`src/rtl/bounce_gen_pkg.sv`:
```
// Shared definitions for the contact-bounce emulator: FSM encoding and the
// 16-bit Fibonacci LFSR polynomial x^16+x^14+x^13+x^11+1.
package bounce_gen_pkg;

  typedef enum logic [1:0] {
    IDLE   = 2'd0,
    BOUNCE = 2'd1,
    SETTLE = 2'd2
  } bounce_state_t;

  localparam int          LFSR_W    = 16;
  // Tap mask over bits 15,13,12,10 of a left-shifting register
  localparam logic [15:0] LFSR_TAPS = 16'hB400;

  function automatic logic [LFSR_W-1:0] lfsr_next(input logic [LFSR_W-1:0] v);
    return {v[LFSR_W-2:0], ^(v & LFSR_TAPS)};
  endfunction

endpackage

```
`src/rtl/lfsr16.sv`:
```
// Free-running 16-bit LFSR with a synchronous load that takes priority over
// the shift.
module lfsr16
  import bounce_gen_pkg::*;
#(
  parameter logic [15:0] SEED = 16'hACE1
) (
  input  logic        clk,
  input  logic        reset,
  input  logic        load,
  input  logic [15:0] load_val,
  output logic [15:0] q
);

  always_ff @(posedge clk or posedge reset) begin
    if (reset)     q <= SEED;
    else if (load) q <= load_val;
    else           q <= lfsr_next(q);
  end

endmodule

```
`src/rtl/bounce_generator.sv`:
```
// Emulates a bouncing mechanical switch: each level change on clean_in is
// replayed as an odd number of randomly spaced flips followed by a quiet period.
module bounce_generator
  import bounce_gen_pkg::*;
#(
  parameter int          BOUNCE_MAX = 7,
  parameter int          GAP_W      = 6,
  parameter int          SETTLE_CYC = 16,
  parameter logic [15:0] SEED       = 16'hACE1
) (
  input  logic        clk,
  input  logic        reset,
  input  logic        clean_in,
  input  logic        bounce_en,
  input  logic        seed_load,
  input  logic [15:0] seed,
  output logic        noisy_out,
  output logic        busy,
  output logic        bounce_done
);

  localparam int             REM_W       = 5;
  localparam int             SET_W       = $clog2(SETTLE_CYC + 1);
  localparam logic [3:0]     K_MAX       = 4'(BOUNCE_MAX);
  localparam logic [SET_W-1:0] SETTLE_LOAD = SET_W'(SETTLE_CYC);

  bounce_state_t     state;
  logic              target;
  logic [REM_W-1:0]  remaining;
  logic [GAP_W-1:0]  gap;
  logic [SET_W-1:0]  settle_cnt;
  logic [15:0]       lfsr_q;
  logic [15:0]       lfsr_load_val;
  logic [3:0]        k_pick;
  logic [GAP_W-1:0]  gap_raw;
  logic [GAP_W-1:0]  gap_pick;
  logic              lfsr_unused;

  // A zero seed would lock the LFSR, so it falls back to the reset seed
  assign lfsr_load_val = (seed == 16'h0000) ? SEED : seed;

  lfsr16 #(.SEED(SEED)) u_lfsr (
    .clk      (clk),
    .reset    (reset),
    .load     (seed_load),
    .load_val (lfsr_load_val),
    .q        (lfsr_q)
  );

  assign k_pick      = (lfsr_q[3:0] > K_MAX) ? K_MAX : lfsr_q[3:0];
  assign gap_raw     = lfsr_q[GAP_W+3:4];
  assign gap_pick    = (gap_raw == '0) ? GAP_W'(1) : gap_raw;
  assign lfsr_unused = ^lfsr_q;

  always_ff @(posedge clk or posedge reset) begin
    if (reset) begin
      state       <= IDLE;
      noisy_out   <= 1'b0;
      busy        <= 1'b0;
      bounce_done <= 1'b0;
      target      <= 1'b0;
      remaining   <= '0;
      gap         <= '0;
      settle_cnt  <= '0;
    end else begin
      bounce_done <= 1'b0;
      unique case (state)
        IDLE: begin
          if (!bounce_en) begin
            noisy_out <= clean_in;
          end else if (clean_in != noisy_out) begin
            // 2k+1 flips always lands the output on the new level
            state     <= BOUNCE;
            busy      <= 1'b1;
            target    <= clean_in;
            remaining <= REM_W'({k_pick, 1'b1});
            gap       <= gap_pick;
          end
        end
        BOUNCE: begin
          if (gap == GAP_W'(1)) begin
            noisy_out <= ~noisy_out;
            remaining <= remaining - REM_W'(1);
            gap       <= gap_pick;
            if (remaining == REM_W'(1)) begin
              state      <= SETTLE;
              settle_cnt <= SETTLE_LOAD;
            end
          end else begin
            gap <= gap - GAP_W'(1);
          end
        end
        SETTLE: begin
          noisy_out <= target;
          if (settle_cnt == SET_W'(1)) begin
            state       <= IDLE;
            busy        <= 1'b0;
            bounce_done <= 1'b1;
          end else begin
            settle_cnt <= settle_cnt - SET_W'(1);
          end
        end
        default: state <= IDLE;
      endcase
    end
  end

endmodule

```
`config.mk`:
```
export PLATFORM = ihp-sg13g2
export DESIGN_NAME = bounce_generator
export DESIGN_NICKNAME = d
export VERILOG_FILES = /design/src/rtl/bounce_gen_pkg.sv /design/src/rtl/lfsr16.sv /design/src/rtl/bounce_generator.sv
export SDC_FILE = /design/constraint.sdc
export NUM_CORES = 1
export LEC_CHECK = 0
export BUFFER_PORTS_ARGS = -buffer_cell sg13g2_buf_1
export CORE_MARGIN = 20
export CORE_UTILIZATION = 45
export CTS_BUF_LIST = sg13g2_buf_4
export DETAILED_ROUTE_END_ITERATION = 10
export PLACE_DENSITY_LB_ADDON = 0.05
export SETUP_SLACK_MARGIN = 0.02
export SLEW_MARGIN = 30
export SYNTH_ARGS = -nofsm -noshare
export SYNTH_HDL_FRONTEND = slang
export SYNTH_HIERARCHICAL = 1
export SYNTH_SLANG_ARGS = --single-unit
```
`constraint.sdc`:
```
create_clock -name clk -period 1.74 [get_ports clk]
set_input_delay 0.174 -clock clk [delete_from_list [all_inputs] [get_ports clk]]
set_output_delay 0.174 -clock clk [all_outputs]
set_load 0.005 [all_outputs]
```
==> results of run 1 <==
stage by stage:
step	power (mW)	instances	cell area, µm²	utilization [%]
finish	2.09	254	3910	50.1
global route	2.19	254	3910	50.1
CTS	2.10	254	3910	50.1
detailed placement	1.72	243	3770	48.3
global placement	1.71	243	3770	48.3
floorplan	1.63	218	3640	-
placed cells by master (no fill, tap or decap), types with 5 or more instances in the layout:
master	instances
buf_4	9
nor2_1	9
nor4_1	12
a22oi_1	5
nand3_1	10
mux2_1	6
nand2b_1	17
dfrbpq_1	38
nor3_1	6
nor2b_1	8
inv_1	20
nand2_1	9
buf_1	35
a21oi_1	12
o21ai_1	26
report_power, final:
group | internal, mW | switching, mW
combinational | 0.138 | 0.142
clock | 0.193 | 0.190
sequential | 1.33 | 0.0999
area by class of cell:
| type | count | area, µm² |
|---|---|---|
| inverter | 19 | 105 |
| clock inverter | 2 | 10.9 |
| multi-input combinational | 151 | 1550 |
| fill | 474 | 3890 |
| clock buffer | 9 | 131 |
| sequential | 38 | 1860 |
| timing repair buffer | 35 | 254 |
critical path, delay by kind of cell (launching register included):
| kind | cells | cell delay [ps] |
|---|---|---|
| multiplexers | 1 | 140 |
| AND/OR/NAND/NOR | 2 | 630 |
| AO/OA/AOI/OAI | 1 | 160 |
| flip-flops | 1 | 210 |
sequential cells by signal, indices dropped and copies added, names as in the netlist:
signal       flops
noisy_out        1
bounce_done      1
u_lfsr/q        16
target           1
settle_cnt       5
state            2
remaining        5
busy             1
gap              6
metal layers:
metal	vias up	track usage [%]
Metal4	0	0
Metal3	30	7.86
Metal5	-	0
Metal2	733	14.4
Metal1	868	-
worst max path at each step:
stage | startpoint | end | cells after the start
2_1_floorplan | gap[4]$_DFFE_PP0P_ | settle_cnt[0]$_DFFE_PP0P_ | 4
3_3_place_gp | seed[2] | u_lfsr/q[0]$_DFF_PP1_ | 6
3_5_place_dp | gap[4]$_DFFE_PP0P_ | settle_cnt[0]$_DFFE_PP0P_ | 4
4_1_cts | gap[4]$_DFFE_PP0P_ | settle_cnt[0]$_DFFE_PP0P_ | 4
5_1_grt | gap[4]$_DFFE_PP0P_ | settle_cnt[2]$_DFFE_PP0P_ | 5
6_report | gap[4]$_DFFE_PP0P_ | settle_cnt[0]$_DFFE_PP0P_ | 4
==> impl_metrics.csv, run 1 <==
group,metric,value,unit
setup_path,reg2reg_slack,490,ps
logic_synthesis,synth.net_count,239,
global_route,antenna_found_initial,0,
clock_tree,cts_made_buffers,9,
global_route,overflow,0,
drt,dr_wl_metal3,2680,µm
logic_synthesis,syn_inst,218,
drt,ant_nets,0,
drt,first_pass_iters,4,
sta,fanout_violations,0,
global_route,grt_pass1_vias,1677,
sta,finalHoldViolCount,0,
clock_tree,cts.sinks,38,
setup_path,cp.required,1850,ps
min_path,holdPathStages,3,
setup_path,path_max_fanout,7,
place,io_buffers,23,
setup_path,crit_slowest_cell,"nor4_2",
sta,clock.fmax,797,MHz
sta,finClkSkew,3.51,ps
clock_tree,insertion_delay,230,ps
drt,route.detailed.drc,0,
sta,fin_crit,1250,ps
sta,fin_setup_tns,0,ps
floorplanning,io_pins,24,
floorplanning,start_util,46.7,%
drt,vias,1631,
sta,setup_slack,486,ps
sta,setup_viol,0,
floorplanning,die-area,16900,µm²
clock_tree,clkTransAtPathRegs,40,ps
finish,antennaDiodeCount,0,
run,drv_cap,0,
setup_path,path_cells,"or4_1, nor4_2, a21oi_2, mux2_1",
logic_synthesis,yosysWarnings,4,
pwr,ir_drop,4.97,mV
clock_tree,cts_tree,"built",
clock_tree,cts_root_buf,"buf_4",
setup_path,cp-start-kind,"flop",
min_path,worstHoldEndpoint,"u_lfsr/q[14]$_DFF_PP0_",
run_status,status,"complete, no violations",
sta,finalCritPeriodShare,72.1,%
floorplanning,row_count,23,
sta,rsz0062_at_grt,"false",
min_path,worstHoldStart,"seed[14]",
clock_tree,clockBufferDepth,2,
drt,drt_iter0_markers,82,
global_route,grt_max_degree,9,
clock_tree,h-tree-depth,3,
floorplanning,die_x,130,µm
drt,routed_wirelength,6240,µm
setup_path,rr_endpoint,"settle_cnt[0]$_DFFE_PP0P_",
finish,syn2layout_area_growth,7.37,%
drt,maxUsedRoutingLayer,"Metal4",
floorplanning,taps,0,
clock_tree,post_cts_resized,0,
drt,route.metal4.wl,107,µm
sta,finalMaxSlewViolations,0,
place,dp_hpwl,4810,µm
place,place.gp.congestion,0.521,
finish,layout.nets,275,
clock_tree,holdBufCountCts,0,
setup_path,setup.worst_path.class,"reg -> reg",
setup_path,max_stage_delay,360,ps
floorplanning,core-area,7800,µm²
setup_path,worst_setup_path_end_kind,"flop",
sta,relSlewSlack,84.1,%
setup_path,cp_data_arrival_time,1360,ps
sta,holdWs,127,ps
min_path,hp-class,"in -> reg",
floorplanning,die_h,130,µm
setup_path,r2r_cells,4,
pwr,power-per-cell-area,535,nW/µm²
place,place_ws,484,ps
drt,wl_metal2,3450,µm
logic_synthesis,synth_area,3640,µm²
sta,tightest_slew,398,ps
logic_synthesis,synth_area_per_cell,16.7,µm²
global_route,grt_usage,5.35,%
global_route,grt_pass1_wl,10200,µm
drt,routed_via_density,6.42,
drt,routedWlPerCell,24.6,µm
finish,drive_gt1_share,4.72,%
clock_tree,cts_setup_buffers,0,
setup_path,r2r-start,"gap[4]$_DFFE_PP0P_",
pwr,leakage,255,nW
No activity file was read; power rests on OpenSTA's default activity.
==> run 2, diff against run 1 <==
==> constraint.sdc (replaced) <==
create_clock -name clk -period 1.2 [get_ports clk]
set_input_delay 0.12 -clock clk [delete_from_list [all_inputs] [get_ports clk]]
set_output_delay 0.12 -clock clk [all_outputs]
set_load 0.005 [all_outputs]
==> impl_metrics.csv, run 2 (synthesis gave the netlist of run 1 again) <==
group,metric,value,unit
setup_path,crit_slowest_cell,"or4_1",
drt,first_pass_iters,4,
floorplanning,core-area,7800,µm²
place,dp_hpwl,4960,µm
drt,drt_iter0_markers,69,
floorplanning,die_h,130,µm
place,place.gp.congestion,0.520,
clock_tree,holdBufCountCts,0,
run,drv_cap,0,
sta,setup_viol,0,
pwr,power-per-cell-area,772,nW/µm²
setup_path,cp_data_arrival_time,1230,ps
finish,fillers,464,
clock_tree,clkTransAtPathRegs,40,ps
floorplanning,io_pins,24,
drt,routed_via_density,6.56,
run_status,status,"complete, no violations",
global_route,grt_pass1_wl,10600,µm
global_route,antenna_found_initial,0,
drt,wl_metal2,3500,µm
clock_tree,cts_tree,"built",
setup_path,path_buf_inv,1,
sta,fanout_violations,0,
finish,final_cell_mix,"buf_1, dfrbpq_1, o21ai_1",
drt,dr_wl_metal3,2930,µm
drt,route.metal4.wl,119,µm
floorplanning,row_count,23,
sta,finalMaxSlewViolations,0,
setup_path,cpLargestDelayFamily,"simple AND/OR/NAND/NOR gates",
drt,routed_wirelength,6540,µm
sta,holdWs,68.9,ps
drt,maxUsedRoutingLayer,"Metal4",
finish,antennaDiodeCount,0,
drt,vias,1733,
min_path,hp-class,"in -> reg",
global_route,grt_usage,5.65,%
global_route,grt_pass1_vias,1748,
floorplanning,die-area,16900,µm²
place,io_buffers,23,
place,placed_area,3830,µm²
setup_path,setup.worst_path.class,"reg -> reg",
floorplanning,start_util,46.7,%
setup_path,worst_setup_path_end_kind,"flop",
sta,fin_crit,1130,ps
clock_tree,cts.sinks,38,
finish,design_area,4000,µm²
drt,ant_nets,0,
floorplanning,die_x,130,µm
floorplanning,taps,0,
setup_path,cp.required,1300,ps
sta,finalHoldViolCount,0,
finish,syn2layout_area_growth,9.87,%
setup_path,max_stage_delay,240,ps
sta,relSlewSlack,85.8,%
global_route,grt_max_degree,9,
finish,drive_gt1_share,5.68,%
clock_tree,cts_root_buf,"buf_4",
finish,ff_latch_area,1860,µm²
clock_tree,h-tree-depth,3,
global_route,overflow,0,
finish,top_regs,"u_lfsr/q (16), gap (6)",
sta,fin_setup_tns,0,ps
setup_path,path_cells,"or4_1, nor4_2, buf_2, o21ai_1, a22oi_1",
sta,rsz0062_at_grt,"false",
clock_tree,clockBufferDepth,2,
drt,routedWlPerCell,24.8,µm
sta,finalCritPeriodShare,94.4,%
finish,layout.nets,285,
finish,largest_register,"u_lfsr/q",
finish,multi_input_area,1560,µm²
clock_tree,insertion_delay,230,ps
drt,route.detailed.drc,0,
clock_tree,cts_made_buffers,9,
sta,finClkSkew,8.56,ps
finish,layout_commonest_cell,"buf_1",
sta,tightest_slew,355,ps
pwr,leakage,253,nW
setup_path,cp-start-kind,"flop",
sta,clock.fmax,883,MHz
finish,largest_reg_flops,16,
pwr,ir_drop,5.65,mV
setup_path,path_max_fanout,5,
[run 2: cell types whose count changed in the layout (fill, tap and decap cells not counted)]
cell	before	now
buf_1	35	44
buf_2	0	1
nand2b_1	17	16
nand2b_2	0	1
nor4_1	12	11
nor4_2	1	2
[run 2: stage by stage]
step / utilization, % / setup WS [ps] / total power, mW / cells
finish: 51.3 / 67.5 / 3.09 / 264
detailed placement: 49.1 / 60.8 / 2.51 / 252
global route: 51.3 / 18.1 / 3.24 / 264
CTS: 50.9 / 41.6 / 3.09 / 263
floorplan: - / 126 / 2.37 / 218
global placement: 49.1 / 93.9 / 2.50 / 252
[run 2: path summary, 6_finish.rpt]
kind | startpoint | to | slack [ps] | cells past startpoint
worst max-delay path | gap[4]$_DFFE_PP0P_ | remaining[2]$_DFFE_PP0P_ | 70 | 5
worst min-delay path | seed[12] | u_lfsr/q[12]$_DFF_PP0_ | 70 | 3
worst max register to register | gap[4]$_DFFE_PP0P_ | remaining[2]$_DFFE_PP0P_ | 70 | 5
worst min register to register | u_lfsr/q[11]$_DFF_PP1_ | u_lfsr/q[12]$_DFF_PP0_ | 280 | 1
max in group asynchronous | reset | remaining[3]$_DFFE_PP0P_ | 680 | 3
min in group asynchronous | reset | settle_cnt[3]$_DFFE_PP0P_ | 240 | 2
[run 2: worst reg2reg max path, stage delays in order, from the launching register on]
cell	delay, ps
dfrbpq_1	220
or4_1	240
nor4_2	210
buf_2	170
o21ai_1	70
a22oi_1	90
[run 2: per-layer routing]
metal / global-route usage (%) / vias to the layer above
Metal4: 0 / 0
Metal5: 0 / -
Metal2: 14.8 / 818
Metal3: 8.62 / 26
Metal1: - / 889
[run 2: what timing repair did]
item	in CTS	in global routing
gates resized for setup	0	3
setup buffers	0	1
endpoints found under the setup margin	0	8
[run 2: cell type report]
| cell class | instances | area share [%] |
|---|---|---|
| inverter | 19 | 2.63 |
| clock buffer | 9 | 3.27 |
| sequential | 38 | 46.5 |
| clock inverter | 2 | 0.272 |
| timing repair buffer | 45 | 8.21 |
| multi-input combinational | 151 | 39.1 |
[run 2: power breakdown]
group | switching (mW) | internal, mW
combinational | 0.219 | 0.215
clock | 0.298 | 0.280
sequential | 0.150 | 1.93
==> run 3, diff against run 2 <==
--- a/config.mk
+++ b/config.mk
@@ -5,6 +5,7 @@
 export SDC_FILE = /design/constraint.sdc
 export NUM_CORES = 1
 export LEC_CHECK = 0
+export ABC_AREA = 1
 export BUFFER_PORTS_ARGS = -buffer_cell sg13g2_buf_1
 export CORE_MARGIN = 20
 export CORE_UTILIZATION = 45
==> constraint.sdc (replaced) <==
create_clock -name clk -period 1.2 [get_ports clk]
set_input_delay 0.18 -clock clk [delete_from_list [all_inputs] [get_ports clk]]
set_output_delay 0.18 -clock clk [all_outputs]
set_load 0.005 [all_outputs]
==> impl_metrics.csv, run 3 <==
group,metric,value,unit
finish,largest_reg_flops,16,
clock_tree,cts_root_buf,"buf_4",
pwr,ir_drop,4.81,mV
floorplanning,taps,0,
logic_synthesis,synth_area_per_cell,15.5,µm²
sta,finalMaxSlewViolations,0,
clock_tree,cts_setup_buffers,0,
sta,finClkSkew,3.41,ps
drt,route.metal4.wl,88,µm
setup_path,cpLargestDelayFamily,"simple AND/OR/NAND/NOR gates",
clock_tree,cts.sinks,38,
min_path,hp-class,"in -> reg",
drt,dr_wl_metal3,2850,µm
setup_path,max_stage_delay,210,ps
finish,design_area,4070,µm²
setup_path,setup.worst_path.class,"reg -> reg",
place,place.gp.congestion,0.526,
sta,setup_viol,0,
sta,rsz0062_at_grt,"false",
drt,routed_via_density,5.63,
clock_tree,cts_made_buffers,9,
setup_path,cp.required,1300,ps
drt,routedWlPerCell,20.8,µm
setup_path,cp_data_arrival_time,1120,ps
finish,top_regs,"u_lfsr/q (16), gap (6)",
sta,fin_setup_tns,0,ps
global_route,overflow,0,
floorplanning,start_util,47.8,%
run,drv_cap,0,
setup_path,cp-start-kind,"flop",
logic_synthesis,yosysWarnings,4,
place,placed_area,3930,µm²
clock_tree,clockBufferDepth,2,
logic_synthesis,synth_area,3790,µm²
logic_synthesis,syn_inst,245,
place,dp_hpwl,4690,µm
drt,wl_metal2,3130,µm
setup_path,worst_setup_path_end_kind,"flop",
global_route,grt_max_degree,9,
finish,fillers,481,
finish,largest_register,"u_lfsr/q",
clock_tree,post_cts_resized,0,
global_route,grt_pass1_wl,9830,µm
floorplanning,die_x,132,µm
finish,finalCoreUtilization,51.4,%
sta,clock.fmax,987,MHz
setup_path,crit_slowest_cell,"dfrbpq_1",
finish,antennaDiodeCount,0,
global_route,grt_pass1_vias,1710,
sta,tightest_slew,309,ps
setup_path,path_cells,"inv_4, nor2_2, buf_1, nand2_2, nand2_2, inv_4, o21ai_1",
drt,routed_wirelength,6070,µm
floorplanning,die_h,132,µm
global_route,antenna_found_initial,0,
clock_tree,cts_tree,"built",
sta,fin_crit,1010,ps
clock_tree,clkTransAtPathRegs,40,ps
setup_path,path_buf_inv,3,
place,io_buffers,23,
floorplanning,row_count,23,
run_status,status,"complete, no violations",
sta,fanout_violations,0,
drt,vias,1645,
drt,route.detailed.drc,0,
sta,relSlewSlack,87.7,%
finish,syn2layout_area_growth,7.37,%
sta,finalHoldViolCount,0,
floorplanning,die-area,17400,µm²
floorplanning,core-area,7930,µm²
clock_tree,holdBufCountCts,0,
pwr,leakage,256,nW
finish,layout_commonest_cell,"nand2_1",
pwr,power,2.81,mW
drt,ant_nets,0,
finish,final_cell_mix,"nand2_1, dfrbpq_1, buf_1",
sta,finalCritPeriodShare,84.5,%
clock_tree,insertion_delay,230,ps
pwr,power-per-cell-area,689,nW/µm²
floorplanning,io_pins,24,
setup_path,path_max_fanout,8,
finish,drive_gt1_share,8.22,%
clock_tree,h-tree-depth,3,
finish,layout.nets,313,
drt,drt_iter0_markers,62,
drt,first_pass_iters,4,
global_route,grt_usage,5.09,%
logic_synthesis,synth.net_count,266,
-- run 3: routing by layer --
metal | vias to the layer above | share of wire, % | track usage [%]
Metal1 | 927 | - | -
Metal4 | 0 | 1.5 | 0.0540
Metal2 | 706 | 52 | 12.4
Metal3 | 12 | 47 | 8.36
Metal5 | - | 0 | 0
-- run 3: per-stage QoR --
| stage | std cells | setup slack, ps | hold WS, ps |
|---|---|---|---|
| after floorplan | 245 | 336 | 238 |
| after detailed placement | 281 | 183 | 252 |
| after global placement | 281 | 167 | 252 |
| final | 292 | 186 | 131 |
| after global routing | 292 | 84.3 | 118 |
| after CTS | 292 | 169 | 125 |
-- run 3: area by class of cell --
cell class,count,area (µm²),area share [%]
Sequential cell,38,1860,45.7
Multi-Input combinational cell,178,1610,39.5
Timing Repair Buffer,42,319,7.84
Inverter,23,142,3.48
Clock buffer,9,131,3.21
Clock inverter,2,10.9,0.267
-- run 3: path summary, 6_finish.rpt --
path / end / slack [ps] / startpoint / cells past startpoint
worst max-delay path: remaining[1]$_DFFE_PP0P_ / 190 / state[0]$_DFFE_PP0P_ / 7
worst min-delay path: u_lfsr/q[12]$_DFF_PP0_ / 130 / seed[12] / 3
worst max register to register: remaining[1]$_DFFE_PP0P_ / 190 / state[0]$_DFFE_PP0P_ / 7
worst min register to register: u_lfsr/q[12]$_DFF_PP0_ / 260 / u_lfsr/q[11]$_DFF_PP1_ / 1
max in group asynchronous: gap[1]$_DFFE_PP0P_ / 650 / reset / 3
min in group asynchronous: u_lfsr/q[12]$_DFF_PP0_ / 300 / reset / 2
-- run 3: worst min-delay path: cells and delay by family --
kind / cells / cell delay [ps]
AND/OR/NAND/NOR: 1 / 40
buffers and inverters: 1 / 60
AO/OA/AOI/OAI: 1 / 40
-- run 3: report_power, final --
| group | total [mW] | internal [mW] | switching [mW] |
|---|---|---|---|
| clock network | 0.574 | 0.280 | 0.294 |
| registers | 1.89 | 1.83 | 0.0588 |
| logic | 0.344 | 0.152 | 0.192 |
